--- src/rtl/bcd12_uart_tx.sv ---
// Sends a latched 3-digit BCD value as three 8N1 UART frames, least-significant digit first.
// Each byte is {HI_NIBBLE, digit}, so with the default HI_NIBBLE a valid digit is its ASCII code.
module bcd12_uart_tx #(
    parameter int unsigned CLKS_PER_BIT = 868,
    parameter logic [3:0]  HI_NIBBLE    = 4'h3
) (
    input  logic        clk,
    input  logic        rst_n,
    input  logic        start,
    input  logic [11:0] data12,
    output logic        tx,
    output logic        busy,
    output logic        done
);

    localparam int unsigned TimerW = (CLKS_PER_BIT > 1) ? $clog2(CLKS_PER_BIT) : 1;
    localparam logic [TimerW-1:0] TimerMax = TimerW'(CLKS_PER_BIT - 1);

    typedef enum logic [1:0] {
        StIdle,
        StStart,
        StData,
        StStop
    } state_e;

    state_e            state;
    logic [TimerW-1:0] bit_timer;
    logic [2:0]        bit_idx;
    logic [1:0]        byte_idx;
    logic [11:0]       data_q;
    logic [7:0]        shift_reg;
    logic [3:0]        next_digit;

    // Digit for the byte that follows the one now finishing its stop bit.
    always_comb begin
        next_digit = data_q[11:8];
        if (byte_idx == 2'd0) begin
            next_digit = data_q[7:4];
        end
    end

    always_ff @(posedge clk or negedge rst_n) begin
        if (!rst_n) begin
            state     <= StIdle;
            bit_timer <= '0;
            bit_idx   <= '0;
            byte_idx  <= '0;
            data_q    <= '0;
            shift_reg <= '0;
            tx        <= 1'b1;
            busy      <= 1'b0;
            done      <= 1'b0;
        end else begin
            done <= 1'b0;
            unique case (state)
                StIdle: begin
                    tx   <= 1'b1;
                    busy <= 1'b0;
                    if (start) begin
                        data_q    <= data12;
                        shift_reg <= {HI_NIBBLE, data12[3:0]};
                        byte_idx  <= '0;
                        bit_timer <= '0;
                        tx        <= 1'b0;
                        busy      <= 1'b1;
                        state     <= StStart;
                    end
                end
                StStart: begin
                    if (bit_timer == TimerMax) begin
                        bit_timer <= '0;
                        bit_idx   <= '0;
                        tx        <= shift_reg[0];
                        state     <= StData;
                    end else begin
                        bit_timer <= bit_timer + 1'b1;
                    end
                end
                StData: begin
                    if (bit_timer == TimerMax) begin
                        bit_timer <= '0;
                        if (bit_idx == 3'd7) begin
                            tx    <= 1'b1;
                            state <= StStop;
                        end else begin
                            bit_idx   <= bit_idx + 1'b1;
                            shift_reg <= shift_reg >> 1;
                            tx        <= shift_reg[1];
                        end
                    end else begin
                        bit_timer <= bit_timer + 1'b1;
                    end
                end
                StStop: begin
                    if (bit_timer == TimerMax) begin
                        bit_timer <= '0;
                        if (byte_idx == 2'd2) begin
                            busy  <= 1'b0;
                            done  <= 1'b1;
                            state <= StIdle;
                        end else begin
                            // Next frame starts immediately, no idle gap between bytes.
                            byte_idx  <= byte_idx + 1'b1;
                            shift_reg <= {HI_NIBBLE, next_digit};
                            tx        <= 1'b0;
                            state     <= StStart;
                        end
                    end else begin
                        bit_timer <= bit_timer + 1'b1;
                    end
                end
                default: state <= StIdle;
            endcase
        end
    end

endmodule

--- config.mk ---
export PLATFORM = ihp-sg13g2
export DESIGN_NAME = bcd12_uart_tx
export DESIGN_NICKNAME = d
export VERILOG_FILES = /design/src/rtl/bcd12_uart_tx.sv
export SDC_FILE = /design/constraint.sdc
export NUM_CORES = 1
export LEC_CHECK = 0
export ABC_AREA = 1
export BUFFER_PORTS_ARGS = -buffer_cell sg13g2_buf_2
export CORE_MARGIN = 35
export CORE_UTILIZATION = 45
export DETAILED_ROUTE_END_ITERATION = 8
export PLACE_DENSITY_LB_ADDON = 0.1
export SYNTH_ARGS = -nofsm -noshare
export SYNTH_HDL_FRONTEND = slang
export SYNTH_SLANG_ARGS = --single-unit
--- constraint.sdc ---
create_clock -name clk -period 1.4 [get_ports clk]
set_input_delay 0.21 -clock clk [delete_from_list [all_inputs] [get_ports clk]]
set_output_delay 0.21 -clock clk [all_outputs]
set_load 0.05 [all_outputs]
--- ihp-sg13g2_excerpts/config.mk ---
# Excerpt of ihp-sg13g2/config.mk
# The design's config.mk overrides what is set with ?=.
export DONT_USE_CELLS += \
sg13g2_lgcp_1 \
sg13g2_sighold \
sg13g2_slgcp_1 \
sg13g2_dfrbp_2
export MIN_ROUTING_LAYER    ?= Metal2
export MAX_ROUTING_LAYER    ?= Metal5
--- ihp-sg13g2_excerpts/tech.lef ---
# Excerpt of ihp-sg13g2/lef/sg13g2_tech.lef
LAYER Metal2
  TYPE ROUTING ;
  DIRECTION VERTICAL ;
  PITCH 0.48 ;
  WIDTH 0.20 ;
END Metal2
LAYER Metal3
  TYPE ROUTING ;
  DIRECTION HORIZONTAL ;
  PITCH 0.42 ;
  WIDTH 0.20 ;
END Metal3
LAYER Metal4
  TYPE ROUTING ;
  DIRECTION VERTICAL ;
  PITCH 0.48 ;
  WIDTH 0.20 ;
END Metal4
LAYER Metal5
  TYPE ROUTING ;
  DIRECTION HORIZONTAL ;
  PITCH 0.42 ;
  WIDTH 0.20 ;
END Metal5
# Excerpt of ihp-sg13g2/lef/sg13g2_stdcell.lef
SITE CoreSite
  CLASS CORE ;
  SIZE 0.48 BY 3.78 ;
END CoreSite
--- ihp-sg13g2_excerpts/setRC.tcl ---
# Excerpt of ihp-sg13g2/setRC.tcl
# Resistance in kohm and capacitance in pF, per um of wire. Final timing uses extracted values instead.
set_layer_rc -layer Metal2 -resistance 2.53519E-03 -capacitance 1.69121E-04
set_layer_rc -layer Metal3 -resistance 1.54329E-03 -capacitance 1.82832E-04
set_layer_rc -layer Metal4 -resistance 6.31424E-04 -capacitance 1.66454E-04
set_layer_rc -layer Metal5 -resistance 6.84051E-04 -capacitance 8.57431E-05
set_wire_rc -signal -resistance 2.07259E-03 -capacitance 1.73072E-04
set_wire_rc -clock -resistance 2.48603E-03 -capacitance 1.44812E-04
--- ihp-sg13g2_excerpts/cells.lib ---
/* An excerpt, not the whole library; the values are those that the flow read. Cells: for some kinds
   of gate, the type with the most total area after synthesis (run 1). It also covers part of the
   worst setup path after layout (run 1). Delay tables are given for some arcs of that path. Further
   tables are examples, with their first few index points only. Everything else is left out. */
/* ihp-sg13g2/lib/sg13g2_stdcell_typ_1p20V_25C.lib */
library (sg13g2_stdcell_typ_1p20V_25C) {
  delay_model : table_lookup;
  capacitive_load_unit (1,pf);
  leakage_power_unit : "1pW";
  time_unit : "1ns";
  voltage_unit : "1V";
  input_threshold_pct_fall : 50;
  input_threshold_pct_rise : 50;
  nom_temperature : 25;
  nom_voltage : 1.2;
  output_threshold_pct_fall : 50;
  output_threshold_pct_rise : 50;
  slew_lower_threshold_pct_fall : 20;
  slew_lower_threshold_pct_rise : 20;
  slew_upper_threshold_pct_fall : 80;
  slew_upper_threshold_pct_rise : 80;
  operating_conditions (sg13g2_stdcell_typ_1p20V_25C) {
    process : 1;
    temperature : 25;
    voltage : 1.2;
  }
  power_lut_template (POWER_7x7ds1) {
    variable_1 : input_transition_time;
    variable_2 : total_output_net_capacitance;
  }
  lu_table_template (TIMING_DELAY_7x7ds1) {
    variable_1 : input_net_transition;
    variable_2 : total_output_net_capacitance;
  }
  power_lut_template (passive_POWER_7x1ds1) {
    variable_1 : input_transition_time;
  }
  cell (sg13g2_a21oi_1) {
    area : 9.072;
    cell_leakage_power : 114.477;
    pin (Y) {
      direction : "output";
      function : "!((A1*A2)+B1)";
    }
    pin (A1) {
      direction : "input";
      capacitance : 0.00301392;
      rise_capacitance : 0.00298592;
      fall_capacitance : 0.00304192;
    }
    pin (A2) {
      direction : "input";
      capacitance : 0.00304949;
      rise_capacitance : 0.00309582;
      fall_capacitance : 0.00300316;
    }
    pin (B1) {
      direction : "input";
      capacitance : 0.00287829;
      rise_capacitance : 0.0029488;
      fall_capacitance : 0.00280779;
    }
  }
  cell (sg13g2_dfrbpq_1) {
    area : 48.9888;
    cell_leakage_power : 510.516;
    pin (Q) {
      direction : "output";
      function : "IQ";
      timing () {
        related_pin : "CLK";
        timing_sense : non_unate;
        timing_type : rising_edge;
        cell_fall (TIMING_DELAY_7x7ds1) {
          index_1 ("0.0186, 0.0966, 0.174, 0.3294, 0.6408, 1.263, 2.5074");
          index_2 ("0.001, 0.0234, 0.039, 0.0648, 0.108, 0.18, 0.3");
          values ( \
            "0.154285, 0.209118, 0.243731, 0.300859, 0.396453, 0.555453, 0.820278", \
            "0.191894, 0.246853, 0.281603, 0.338701, 0.434144, 0.593605, 0.857955", \
            "0.217177, 0.272107, 0.306819, 0.363899, 0.459339, 0.618299, 0.883161", \
            "0.253708, 0.308658, 0.343414, 0.400468, 0.495945, 0.654813, 0.919667", \
            "0.304544, 0.359502, 0.394272, 0.451322, 0.546755, 0.705678, 0.97054", \
            "0.373717, 0.428682, 0.463415, 0.520528, 0.615938, 0.774976, 1.03977", \
            "0.460282, 0.51517, 0.549932, 0.607023, 0.702482, 0.861511, 1.12629" \
          );
        }
      }
    }
    pin (CLK) {
      direction : "input";
      capacitance : 0.00276968;
      rise_capacitance : 0.00296935;
      fall_capacitance : 0.00253673;
      internal_power () {
        rise_power (passive_POWER_7x1ds1) {
          index_1 ("0.0186, 0.0966");
          values ( \
            "0.0110468, 0.0106605" \
          );
        }
      }
    }
    pin (D) {
      direction : "input";
      capacitance : 0.00141962;
      rise_capacitance : 0.00140953;
      fall_capacitance : 0.00142972;
    }
    pin (RESET_B) {
      direction : "input";
      capacitance : 0.00508666;
      rise_capacitance : 0.00509659;
      fall_capacitance : 0.00507838;
    }
    ff (IQ,IQN) {
      clear : "RESET_B'";
      clocked_on : "CLK";
      next_state : "D";
    }
  }
  cell (sg13g2_nand2_1) {
    area : 7.2576;
    cell_leakage_power : 81.2456;
    pin (Y) {
      direction : "output";
      function : "!(A*B)";
      internal_power () {
        related_pin : "B";
        rise_power (POWER_7x7ds1) {
          index_1 ("0.0186, 0.0966");
          index_2 ("0.001, 0.0234");
          values ( \
            "0.00191815, 0.00206323", \
            "0.00176814, 0.00192937" \
          );
        }
      }
    }
    pin (A) {
      direction : "input";
      capacitance : 0.00288593;
      rise_capacitance : 0.00292764;
      fall_capacitance : 0.00284422;
    }
    pin (B) {
      direction : "input";
      capacitance : 0.00297812;
      rise_capacitance : 0.00309603;
      fall_capacitance : 0.0028602;
    }
  }
  cell (sg13g2_nand2b_1) {
    area : 9.072;
    pin (Y) {
      direction : "output";
      function : "!(!A_N*B)";
      timing () {
        related_pin : "B";
        timing_sense : negative_unate;
        timing_type : combinational;
        cell_fall (TIMING_DELAY_7x7ds1) {
          index_1 ("0.0186, 0.0966, 0.174, 0.3294, 0.6408, 1.263, 2.5074");
          index_2 ("0.001, 0.0234, 0.039, 0.0648, 0.108, 0.18, 0.3");
          values ( \
            "0.0378554, 0.132506, 0.196462, 0.302053, 0.478916, 0.773413, 1.26427", \
            "0.0611691, 0.167966, 0.232847, 0.338875, 0.515902, 0.81089, 1.30158", \
            "0.0754259, 0.198831, 0.266945, 0.37446, 0.551809, 0.846785, 1.33795", \
            "0.0940075, 0.24977, 0.326231, 0.441276, 0.622631, 0.918241, 1.40941", \
            "0.118875, 0.329258, 0.423382, 0.556032, 0.754215, 1.0608, 1.55492", \
            "0.15409, 0.447406, 0.570418, 0.737968, 0.97323, 1.31611, 1.83709", \
            "0.205912, 0.609021, 0.783527, 1.00924, 1.31097, 1.72908, 2.32408" \
          );
        }
      }
    }
    pin (A_N) {
      direction : "input";
      capacitance : 0.00224218;
      rise_capacitance : 0.0022721;
      fall_capacitance : 0.00221226;
    }
    pin (B) {
      direction : "input";
      capacitance : 0.00302537;
      rise_capacitance : 0.00314371;
      fall_capacitance : 0.00290704;
    }
  }
  cell (sg13g2_nor2_1) {
    area : 7.2576;
    cell_leakage_power : 82.9235;
    pin (Y) {
      direction : "output";
      function : "!(A+B)";
    }
    pin (A) {
      direction : "input";
      capacitance : 0.00304068;
      rise_capacitance : 0.00301218;
      fall_capacitance : 0.00306918;
    }
    pin (B) {
      direction : "input";
      capacitance : 0.00291906;
      rise_capacitance : 0.00299277;
      fall_capacitance : 0.00284534;
    }
  }
  cell (sg13g2_o21ai_1) {
    area : 9.072;
    cell_leakage_power : 126.64;
    pin (Y) {
      direction : "output";
      function : "!((A1+A2)*B1)";
      timing () {
        related_pin : "A2";
        timing_sense : negative_unate;
        timing_type : combinational;
        cell_rise (TIMING_DELAY_7x7ds1) {
          index_1 ("0.0186, 0.0966, 0.174, 0.3294, 0.6408, 1.263, 2.5074");
          index_2 ("0.001, 0.0234, 0.039, 0.0648, 0.108, 0.18, 0.3");
          values ( \
            "0.0584838, 0.216364, 0.323736, 0.501108, 0.797254, 1.29094, 2.11355", \
            "0.0878974, 0.251992, 0.359716, 0.537206, 0.834034, 1.32767, 2.1505", \
            "0.108542, 0.286795, 0.394957, 0.572486, 0.869307, 1.3633, 2.186", \
            "0.138326, 0.351492, 0.466028, 0.646014, 0.942668, 1.43697, 2.25916", \
            "0.182284, 0.454787, 0.590403, 0.787454, 1.09313, 1.58775, 2.4096", \
            "0.246029, 0.602823, 0.773941, 1.01491, 1.36082, 1.8818, 2.7062", \
            "0.341258, 0.812032, 1.03885, 1.34698, 1.78162, 2.39048, 3.28783" \
          );
        }
      }
    }
    pin (A1) {
      direction : "input";
      capacitance : 0.00337155;
      rise_capacitance : 0.00346418;
      fall_capacitance : 0.00327892;
    }
    pin (A2) {
      direction : "input";
      capacitance : 0.0033406;
      rise_capacitance : 0.00352754;
      fall_capacitance : 0.00315366;
    }
    pin (B1) {
      direction : "input";
      capacitance : 0.00320963;
      rise_capacitance : 0.00329962;
      fall_capacitance : 0.00311964;
    }
  }
}
-- Yosys cells after proc, flatten, opt, wreduce, memory -nomap -nowiden
Cells that the tools add are included.
- RAM bits: 0
- latch bits: 0
- output and inout port bits: 3
- bits of input ports: 15
- bits in read-only memories: 0
- register bits: 40
- word-level logic and storage cells: 78
- memories kept: 0
- reduce and logical (&&, ||, !) cells: 13
- order comparisons: 0
- equality and inequality tests: 14
- add/sub/neg operators: 3
- shift operators: 0
- bitwise operators: 0
- muxes and demuxes: 39
- div/mod/pow operators: 0
- multiply operators: 0
- operators by type and width (operator ; number):
    8-bit two-way mux ; 5
    8-bit one-hot mux with 3 select lines ; 1
    10-bit two-way mux ; 2
    10-bit one-hot mux with 2 select lines ; 1
    2-bit two-way mux ; 8
    2-bit inequality test (second input constant) ; 8
    1-bit two-way mux ; 13
    4-bit AND reduction ; 3
    10-bit by 1-bit adder with 10-bit output (second input constant) ; 1
    10-bit == test (second input constant) ; 1
    3-bit two-way mux ; 3
    2-bit one-hot mux with 4 select lines ; 1
    2-bit == test (second input constant) ; 3
    3-bit one-hot mux with 2 select lines ; 1
    6-bit AND reduction ; 1
    5-bit AND reduction ; 1
    2-bit zero test ; 2
    4-bit two-way mux ; 1
    1-bit one-hot mux with 4 select lines ; 1
    2-bit one-hot mux with 2 select lines ; 1
    2-bit nonzero test ; 2
    3-bit by 1-bit adder with 3-bit output (second input constant) ; 1
    3-bit == test (second input constant) ; 1
    3-bit AND reduction ; 1
    other kinds (6) ; 6

-- Depth between registers and ports, before layout
Gate-level depths: netlist (run 1).
- depth in word-level cells: 5
- depth in mapped cells: 9
- depth with buffers taken out: 9

-- Worst setup path before layout (run 1)
OpenSTA, ideal clock, no wires.
- path type: register to register
- from: register state[0]
- to: register shift_reg[0]
- cell stages (with the launch flop): 9
- period minus slack after synthesis: 0.990 ns
- slack: 0.410 ns
- setup time: 0.119 ns
- required time: 1.281 ns
- arrival time: 0.871 ns
- buffers on the path: 1
- cell sequence: dfrbpq_1 -> nor2_1 -> nand2b_1 -> buf_8 -> nand2_1 -> a21oi_2 -> nand2_2 -> nand2_1 -> nand2_1
- longest elaborated chain between the ends: 3
- elaborated cells on any way between the ends: 11
- classes of those cells: eq/ne: 7; mux: 1; reduce/logical: 3
- ends and longest elaborated chain (element ; RTL line ; text):
    start: declaration ; 26 ; state_e state;
    start signal: assignment ; 44 ; state <= StIdle;
    start signal: assignment ; 66 ; state <= StStart;
    start signal: assignment ; 74 ; state <= StData;
    2-bit == test or 2-bit zero test (tied branches) ; 55 ; unique case (state)
    2-bit inequality test (no source line) or 3-bit nonzero test (tied branches) ; n/a ;
    6-bit AND reduction (no source line) ; n/a ;
    end signal: assignment ; 61 ; shift_reg <= {HI_NIBBLE, data12[3:0]};
    end signal: assignment ; 87 ; shift_reg <= shift_reg >> 1;
    end signal: assignment ; 104 ; shift_reg <= {HI_NIBBLE, next_digit};
    end: declaration ; 31 ; logic [7:0] shift_reg;
Several ways; a longest one is shown, not always the timed one.
A chain may end at the register's enable or synchronous reset.

-- Final worst setup path (run 1)
- from: register state[0]
- to: register state[1]
- longest elaborated chain between the ends: 3
- elaborated cells on any way between the ends: 11
- classes of those cells: eq/ne: 8; mux: 1; reduce/logical: 2
- ends and longest elaborated chain (element ; RTL line):
    2-bit == test (tied with other cells) ; 55
    2-bit inequality test (no source line) ; n/a
    5-bit AND reduction (no source line) ; n/a
Several ways; a longest one is shown, not always the timed one.

-- Cells and area after synthesis (run 1), for the excerpt's cell types
- cells by type (library cell ; number ; total area (um2)):
    dfrbpq_1 ; 34 ; 1665.6
    nand2_1 ; 40 ; 290.3
    nor2_1 ; 24 ; 174.2
    a21oi_1 ; 17 ; 154.2
    o21ai_1 ; 13 ; 117.9
    nand2b_1 ; 7 ; 63.5
    types not in the excerpt (17) ; 67 ; 664.0
    all cells ; 202 ; 3129.8

-- Cell delays on the worst setup path of the routed design (run 1)
Extracted parasitics: loads include the wires, and delays are computed at the effective capacitance, not at the whole load.
- path type: register to register
- clock arrival at the launching flip-flop: 0.2242 ns
- arc by arc (library cell ; arc ; transitions ; input wire delay (ns) ; slew at the input (ns) ; load (pF) ; arc delay (ns)):
    dfrbpq_1 ; CLK -> Q ; rise -> fall ; 0.0000 ; 0.0418 ; 0.0292 ; 0.2327
    nor2_1 ; B -> Y ; fall -> rise ; 0.0005 ; 0.0950 ; 0.0291 ; 0.2348
    nand2b_1 ; B -> Y ; rise -> fall ; 0.0004 ; 0.2507 ; 0.0079 ; 0.1274
    buf_1 ; A -> X ; fall -> fall ; 0.0000 ; 0.0830 ; 0.0436 ; 0.1808
    nand2_1 ; B -> Y ; fall -> rise ; 0.0006 ; 0.1400 ; 0.0122 ; 0.1064
    inv_1 ; A -> Y ; rise -> fall ; 0.0001 ; 0.0813 ; 0.0216 ; 0.1027
    o21ai_1 ; A2 -> Y ; fall -> rise ; 0.0002 ; 0.0864 ; 0.0028 ; 0.0974
- arrival time: 1.3082 ns
- required time: 1.4961 ns
- slack: 0.1879 ns

==> run metrics, run 1 <==
number of cell rows 21; crit-path max FO 8; Post-Place Setup Slack about 180 ps; Core ar. 6590 sq um; antenna viol nets, final 0; Post-CTS Setup Repair Bufs 0; Period Utilization, post-route 0.866; Max Cap Viol 0; largest net degree at the start of global routing 9; Root Driver buf_4; Reg-to-Reg Start state[0]$_DFFE_PN0P_; CP Capture Type flop; Hold Crit Depth 3; Tap Cells 0; final WL between 5 and 6 mm; Slew @ Worst Pin between 200 and 300 ps; Mapped Cells 202; Max-slew headroom 0.898; worst min path class in -> reg; Die Wd between 150 and 200 um; Worst setup SP type flop; YS warnings 1; Arr. time, crit path roughly 1300 ps; CTS tree built; grt total ovfl 0; RR Endpoint state[1]$_DFFE_PN0P_; Fin Setup TNS 0 ps; max reg flops 10; Die Area roughly 24,000 sq um; Area Growth Syn to Fin 11.2%; Final Critical Period approximately 1200 ps; hpwl dp about 4.4 mm; synth top area cells dfrbpq_1 (53%), nand2_1 (9.3%), nor2_1 (5.6%), nand3_1 (5.2%), a21oi_1 (4.9%); Pwr Density around 500 nW/um^2; I/O pin count 18; Initial Util 0.475; Ant. Diodes 0; syn_area_per_cell 15.5 sq um; post-synthesis cell type count 23; worst-skew pair later-pin latency roughly 220 ps; Layout Nets between 200 and 300; RSZ-0062 raised after global routing false; Filler Cells Inserted between 400 and 500; hold wc startpoint data12[7]; #FFs+latches synth 34; IO Port Bufs 17; GPL Wtd Cong roughly 0.5; CTS Hold Buffers Added 0; final hold violations 0; die span in y ~150 um; vias in the first global route ~1,500; Leak approximately 0.2 uW; synthesized area about 3100 sq um; Synthesized Nets approximately 220; status complete, no violations; final slew viol count 0; Seq/Total Area, Yosys 0.532; CTS sink count 34; setup ws final around 190 ps; share of cells above drive strength 1 0.178; r2r setup slk between 150 and 200 ps; WS Path Type reg -> reg; Global Route Usage Sum 0.0340; largest area contributor in the netlist dfrbpq_1; max-fanout violation count 0; H-tree levels 3; Peak VDD IR 3500 uV; DR vias between 1,000 and 1,500; Setup Skew around 4.3 ps; drt drc 0; required time of the critical path roughly 1500 ps; Detailed Routing Iterations Pass 1 4; Routed WL per cell ~23 um; Worst Reg-to-Reg Cells 6; Hold Path End data_q[7]$_DFFE_PN0P_; post-cts sizing count 0; cts bufs inserted 9; Yosys top cell area share 0.532; maximum clock rate 0.825 GHz; CTS clock-pin slew for the worst setup and hold paths ~40 ps; Finish-stage setup viols 0; DRT iter0 DRCs between 40 and 50; Via density between 5 and 6; clock tree buffer depth 2; first-pass GRT wire length between 8 and 9 mm; number of antenna violations at the first check in global routing 0
## synthesized netlist by cell type, drive strengths merged
cell type / number
nand2: 47
dfrbpq: 34
nor2: 25
inv: 21
a21oi: 19
nand3: 18
o21ai: 13
nand2b: 7
mux2: 5
nor3: 5
buf: 2
nand4: 2
a22oi: 1
nor2b: 1
xnor2: 1
xor2: 1
## layer usage
layer | routed length (um) | vias up | global-route usage | share of wire
Metal5 | 0 | - | 0 | 0
Metal4 | 66 | 0 | 0 | 0.012
Metal3 | 2550 | 24 | 0.0573 | 0.46
Metal2 | 2920 | 639 | 0.0810 | 0.53
Metal1 | - | 762 | - | -
## how the worst max path moves through the flow
stage                    startpoint                  endpoint  slack (ps)  depth (start not counted)
2_1_floorplan  state[0]$_DFFE_PN0P_  shift_reg[0]$_DFFE_PN0P_         410                          8
3_3_place_gp   state[0]$_DFFE_PN0P_      state[1]$_DFFE_PN0P_         170                          6
3_5_place_dp   state[0]$_DFFE_PN0P_      state[0]$_DFFE_PN0P_         180                          7
4_1_cts        state[0]$_DFFE_PN0P_      state[1]$_DFFE_PN0P_         160                          6
5_1_grt        state[0]$_DFFE_PN0P_      state[0]$_DFFE_PN0P_          50                          7
6_report       state[0]$_DFFE_PN0P_      state[1]$_DFFE_PN0P_         190                          6
## final cells by class
type,instances,area [sq um],area share
Clock buffer,9,131,0.0375
Clock inverter,6,32.7,0.00938
Inverter,21,131,0.0375
Multi-Input combinational cell,145,1300,0.374
Sequential cell,34,1670,0.479
Timing Repair Buffer,26,220,0.0631
## worst max-delay path, cell delays in order, from the launching register on
cell and delay, ps:
dfrbpq_1 230, nor2_1 230, nand2b_1 130, buf_1 180, nand2_1 110, inv_1 100
o21ai_1 100
## cells by family (layout without fill, tap and decap cells)
logic type,count (synthesis),count (layout),share of synthesized area
simple gates,105,105,0.278
mux,5,5,0.0290
compound gates,33,33,0.0997
buf+inv,23,62,0.0522
xor+xnor,2,2,0.00928
flops,34,34,0.532
## cell usage in the layout, fill, tap and decap left out, types with 7 or more instances in the layout
cell      count
buf_2        17
nand2_1      40
buf_4         9
inv_1        22
nor2_1       24
nand2b_1      7
dfrbpq_1     34
a21oi_1      17
buf_1         9
nand2_2       7
nand3_1      18
o21ai_1      13
## stage by stage
stage	power, uW	hold WS (ps)	area [sq um]	std cells	util
after floorplan	1280	264	3130	202	-
after global placement	1310	278	3320	226	0.503
after detailed placement	1310	282	3320	226	0.503
after CTS	1790	155	3480	241	0.528
after global routing	1830	141	3480	241	0.528
final	1780	162	3480	241	0.528
## power by group
group / internal, uW / switching, uW / total (uW)
combinational: 12.3 / 16.8 / 29.1
clock: 248 / 238 / 487
sequential: 1270 / 0 / 1270
total: 1530 / 255 / 1780
No activity file was read; power rests on OpenSTA's default activity.
==> run 2: changes to the inputs <==
--- a/config.mk
+++ b/config.mk
@@ -10,7 +10,7 @@
 export CORE_MARGIN = 35
 export CORE_UTILIZATION = 45
 export DETAILED_ROUTE_END_ITERATION = 8
-export PLACE_DENSITY_LB_ADDON = 0.1
+export PLACE_DENSITY = 0.63
 export SYNTH_ARGS = -nofsm -noshare
 export SYNTH_HDL_FRONTEND = slang
 export SYNTH_SLANG_ARGS = --single-unit
==> run 2 against run 1 <==
Compared with the run above: clock power about the same; core utilization increased by 0.33 points; cell area increased by 0.63%; sequential share of layout area decreased by 0.30 points; power about the same; critical path type unchanged; highest routed layer unchanged.
==> run metrics, run 2 (synthesis gave the netlist of run 1 again) <==
Die Wd 153 um (unchanged); Setup Skew 7.23 ps (+2.89 ps); Slew @ Worst Pin 253 ps (-1.53 ps); CP peak stage delay 230 ps (about the same); final std cell area, no fill 3500 sq um (+0.63%); Placed Cells 229 (+1.3%); Ant. Diodes 0 (unchanged); vias in the first global route 1,496 (-0.40%); required time of the critical path 1510 ps (about the same); crit-path max FO 8 (unchanged); Final Critical Period 1230 ps (+15.2 ps); Routed WL per cell 22.4 um (-2.6%); Reg area 1670 sq um (unchanged); Finish-stage setup viols 0 (unchanged); RSZ-0062 raised after global routing false; grt total ovfl 0 (unchanged); non-filler cells, final 244 (+1.2%); setup ws final 173 ps (-15.2 ps); CP Capture Type flop; number of cell rows 21 (unchanged); Fin Setup TNS 0 ps (unchanged); I/O pin count 18 (unchanged); first-pass GRT wire length 8.58 mm (-3.7%); CTS Hold Buffers Added 0 (unchanged); Tap Cells 0 (unchanged); GPL Wtd Cong 0.499 (+1.8%); hpwl dp 4.33 mm (-1.6%); WS Path Type reg -> reg; Global Route Usage Sum 0.0321 (-0.00185); DR vias 1,413 (-0.84%); Worst setup SP type flop; final slew viol count 0 (unchanged); Period Utilization, post-route 0.877 (+0.0108); Via density 5.79 (-2.1%); die span in y 153 um (unchanged); Placement Cell Area 3340 sq um (+0.66%); clock tree buffer depth 2 (unchanged); final WL 5.46 mm (-1.4%); cts bufs inserted 9 (unchanged); Filler Cells Inserted 392 (-2.5%); Detailed Routing Iterations Pass 1 4 (unchanged); largest net degree at the start of global routing 9 (unchanged); max-fanout violation count 0 (unchanged); DRT iter0 DRCs 71 (+48%); max reg flops 10 (unchanged); final hold violations 0 (unchanged); status complete, no violations; post-cts sizing count 0 (unchanged); drt drc 0 (unchanged); most frequent cells in the layout nand2_1 (40), dfrbpq_1 (34), nor2_1 (24), inv_1 (22), nand3_1 (18); crit path max-delay cell type dfrbpq_1; Post-Place Setup Slack 203 ps (+27.3 ps); antenna viol nets, final 0 (unchanged); Peak VDD IR 4690 uV (+34%); worst path cell trace nand2_2 -> nor3_2 -> nand2_2 -> a21oi_2 -> buf_1 -> nand2_2 -> nand2_1 -> nand2_1; Layout Nets 255 (+1.2%); Initial Util 0.475 (unchanged); H-tree levels 3 (unchanged); Max-slew headroom 0.899 (about the same); Core ar. 6590 sq um (unchanged); number of antenna violations at the first check in global routing 0 (unchanged); CTS clock-pin slew for the worst setup and hold paths 40 ps (about the same); most common cell after layout, fill and taps aside nand2_1; worst-skew pair later-pin latency 230 ps (about the same); worst min path class in -> reg; Top cell by count, worst path nand2_2; CTS sink count 34 (unchanged); Multi-input gate area 1300 sq um (unchanged); Arr. time, crit path 1340 ps (+30 ps); Leak 0.207 uW (+0.74%); CTS tree built; Post-CTS Setup Repair Bufs 0 (unchanged); IO Port Bufs 17 (unchanged); Area Growth Syn to Fin 11.9%; Root Driver buf_4; Pwr Density 509 nW/um^2 (-0.58%); Die Area 23,500 sq um (unchanged); share of cells above drive strength 1 0.176 (-0.00219); Max Cap Viol 0 (unchanged); maximum clock rate 0.815 GHz (-1.2%)
-- run 2: changes by cell type in the layout (fill, tap and decap cells not counted), sizes merged --
cell / previous run / this run
buf: 35 / 38
-- run 2: layer usage --
layer / GRT usage / vias up / share of wire / wire, um
Metal1: - / 769 / - / -
Metal3: 0.0605 / 20 / 0.50 / 2720
Metal5: 0 / - / 0 / 0
Metal2: 0.0686 / 624 / 0.49 / 2680
Metal4: 0 / 0 / 0.011 / 60
-- run 2: area by class of cell --
| class | instances | area share |
|---|---|---|
| Sequential cell | 34 | 0.476 |
| Multi-Input combinational cell | 145 | 0.372 |
| Timing Repair Buffer | 29 | 0.0689 |
| Clock buffer | 9 | 0.0373 |
| Inverter | 21 | 0.0373 |
| Clock inverter | 6 | 0.00933 |
-- run 2: critical path: cells and delay by family (launching register included) --
| family | cells | cell delay (ps) |
|---|---|---|
| AO/OA/AOI/OAI | 1 | 180 |
| buffers and inverters | 1 | 130 |
| flip-flops | 1 | 230 |
| AND/OR/NAND/NOR | 6 | 560 |
-- run 2: final timing paths --
path / startpoint / to / slack (ps) / cells after the start
max: bit_timer[1]$_DFFE_PN0P_ / shift_reg[3]$_DFFE_PN0P_ / 170 / 8
min: data12[10] / data_q[10]$_DFFE_PN0P_ / 160 / 3
max reg2reg: bit_timer[1]$_DFFE_PN0P_ / shift_reg[3]$_DFFE_PN0P_ / 170 / 8
min reg2reg: tx$_DFFE_PN1P_ / tx$_DFFE_PN1P_ / 290 / 2
max in group asynchronous: rst_n / bit_timer[6]$_DFFE_PN0P_ / 880 / 2
min in group asynchronous: rst_n / bit_timer[1]$_DFFE_PN0P_ / 220 / 1
-- run 2: where the power goes --
part	total, uW	internal, uW	switching (uW)
Sequential	1270	1270	0
Clock	488	248	240
Combinational	28.5	12.3	16.1
-- run 2: per-stage QoR --
stage / power, uW / hold slack [ps] / utilization
CTS: 1790 / 159 / 0.531
global placement: 1310 / 276 / 0.506
floorplan: 1280 / 264 / -
detailed placement: 1310 / 281 / 0.506
global route: 1830 / 151 / 0.531
finish: 1780 / 165 / 0.531
==> run 3: changes to the inputs <==
--- a/config.mk
+++ b/config.mk
@@ -9,6 +9,7 @@
 export BUFFER_PORTS_ARGS = -buffer_cell sg13g2_buf_2
 export CORE_MARGIN = 35
 export CORE_UTILIZATION = 45
+export CTS_BUF_LIST = sg13g2_buf_2
 export DETAILED_ROUTE_END_ITERATION = 8
 export PLACE_DENSITY = 0.63
 export SYNTH_ARGS = -nofsm -noshare
==> run 3 against run 2 <==
Compared with the run above: final cell count unchanged; setup slack got worse by 2.3 ps; count of clock-buffer cells in the layout unchanged; largest power group unchanged; sequential cell count unchanged; wire length decreased by 0.13%; critical path depth unchanged; clock skew increased by 2.5 ps; clock power decreased by 25%; register-to-register slack about the same; sequential share of layout area increased by 0.67 points.
==> run metrics, run 3 (synthesis gave the netlist of run 1 again) <==
status complete, no violations; final WL 5.45 mm (-0.13%); final slew viol count 0 (unchanged); Tap Cells 0 (unchanged); hpwl dp 4.33 mm (unchanged); Final Critical Period 1230 ps (+2.31 ps); Flop pwr share 0.761 (+0.051); Max-slew headroom 0.899 (about the same); cell internal pwr 1410 uW (-7.5%); CTS tree built; worst-skew pair later-pin latency 250 ps (+20 ps); share of cells above drive strength 1 0.176 (unchanged); vias in the first global route 1,494 (-0.13%); Hold WS 139 ps (-25.3 ps); Slew @ Worst Pin 253 ps (+0.0596 ps); final std cell area, no fill 3450 sq um (-1.4%); Peak VDD IR 5440 uV (+16%); Post-CTS Setup Repair Bufs 0 (unchanged); Root Driver buf_2; Max Cap Viol 0 (unchanged); Via density 5.75 (-0.64%); Placement Cell Area 3340 sq um (unchanged); WS Path Type reg -> reg; maximum clock rate 0.813 GHz (-0.19%); clock tree buffer depth 2 (unchanged); switching portion of total power 0.147 (+0.00358); CTS clock-pin slew for the worst setup and hold paths 60 ps (+20 ps); total chip power 1650 uW (-7.2%); cts bufs inserted 9 (unchanged); I/O pin count 18 (unchanged); Die Area 23,500 sq um (unchanged); Detailed Routing Iterations Pass 1 4 (unchanged); Leak 0.208 uW (+0.85%); Core ar. 6590 sq um (unchanged); CTS sink count 34 (unchanged); Initial Util 0.475 (unchanged); max reg flops 10 (unchanged); Fin Setup TNS 0 ps (unchanged); Clock Power Share 0.222 (-0.052); antenna viol nets, final 0 (unchanged); DRT iter0 DRCs 72 (+1.4%); CP peak stage delay 240 ps (about the same); number of antenna violations at the first check in global routing 0 (unchanged); Global Route Usage Sum 0.0324 (+0.000247); required time of the critical path 1530 ps (+20 ps); largest net degree at the start of global routing 9 (unchanged); Psw 244 uW (-4.8%); crit path max-delay cell type dfrbpq_1; DR vias 1,404 (-0.64%); Worst setup SP type flop; Arr. time, crit path 1360 ps (+20 ps); post-cts sizing count 0 (unchanged); worst min path class in -> reg; Finish-stage setup viols 0 (unchanged); Top cell by count, worst path nand2_2; most common cell after layout, fill and taps aside nand2_1; Area Growth Syn to Fin 10.3%; Setup Skew 9.75 ps (+2.51 ps); IO Port Bufs 17 (unchanged); Ant. Diodes 0 (unchanged); H-tree levels 3 (unchanged); most frequent cells in the layout nand2_1 (40), dfrbpq_1 (34), buf_2 (26), nor2_1 (24), inv_1 (22); Layout Nets 255 (unchanged); Gate power share 0.017 (about the same); RSZ-0062 raised after global routing false; CP Capture Type flop; Die Wd 153 um (unchanged); Period Utilization, post-route 0.878 (+0.00165); worst path cell trace nand2_2 -> nor3_2 -> nand2_2 -> a21oi_2 -> buf_1 -> nand2_2 -> nand2_1 -> nand2_1; first-pass GRT wire length 8.58 mm (about the same); crit-path max FO 8 (unchanged); Pwr Density 479 nW/um^2 (-5.8%); die span in y 153 um (unchanged); grt total ovfl 0 (unchanged); number of cell rows 21 (unchanged); GPL Wtd Cong 0.499 (unchanged); final hold violations 0 (unchanged); Routed WL per cell 22.3 um (-0.13%); drt drc 0 (unchanged); CTS Hold Buffers Added 0 (unchanged); max-fanout violation count 0 (unchanged)
## run 3: cell types whose count changed in the layout (fill, tap and decap cells not counted)
cell   delta
buf_2     +9
buf_4     -9
## run 3: power groups by stage
stage                     logic [uW]  clock network (uW)  registers (uW)
after floorplan                0.478                   0            1280
after global placement          28.2                   0            1280
after detailed placement        28.8                   0            1280
after CTS                       29.0                 375            1260
after global routing            30.6                 422            1260
final                           28.5                 367            1260
## run 3: final timing paths
| kind | end | slack, ps | from | cells past startpoint |
|---|---|---|---|---|
| max in group asynchronous | bit_timer[6]$_DFFE_PN0P_ | 900 | rst_n | 2 |
| worst max register to register | shift_reg[3]$_DFFE_PN0P_ | 170 | bit_timer[1]$_DFFE_PN0P_ | 8 |
| worst min-delay path | data_q[10]$_DFFE_PN0P_ | 140 | data12[10] | 3 |
| worst min register to register | tx$_DFFE_PN1P_ | 290 | tx$_DFFE_PN1P_ | 2 |
| min in group asynchronous | bit_timer[1]$_DFFE_PN0P_ | 200 | rst_n | 1 |
| worst max-delay path | shift_reg[3]$_DFFE_PN0P_ | 170 | bit_timer[1]$_DFFE_PN0P_ | 8 |
## run 3: layout make-up
cell class / instances / area [sq um]
repair buffers: 29 / 241
inverters: 21 / 131
clock buffers: 9 / 81.6
flip-flops and latches: 34 / 1670
multi-input cells: 145 / 1300
fillers: 398 / 3140
clock inverters: 6 / 32.7
## run 3: layer usage
metal	GRT usage	up-vias	wire length [um]
Metal1	-	766	-
Metal2	0.0697	620	2670
Metal3	0.0605	18	2680
Metal4	0	0	97
Metal5	0	-	0
## run 3: per-stage QoR
stage                     utilization  setup WS [ps]  std cells
after global placement          0.506            282        229
after CTS                       0.524            183        244
after floorplan                     -            410        202
after global routing            0.524           46.8        244
final                           0.524            170        244
after detailed placement        0.506            203        229
## run 3: worst max-delay path: cells and delay by family, from the launching register on
kind	cells	cell delay, ps
AO/OA/AOI/OAI	1	180
buffers and inverters	1	130
flip-flops	1	240
AND/OR/NAND/NOR	6	550
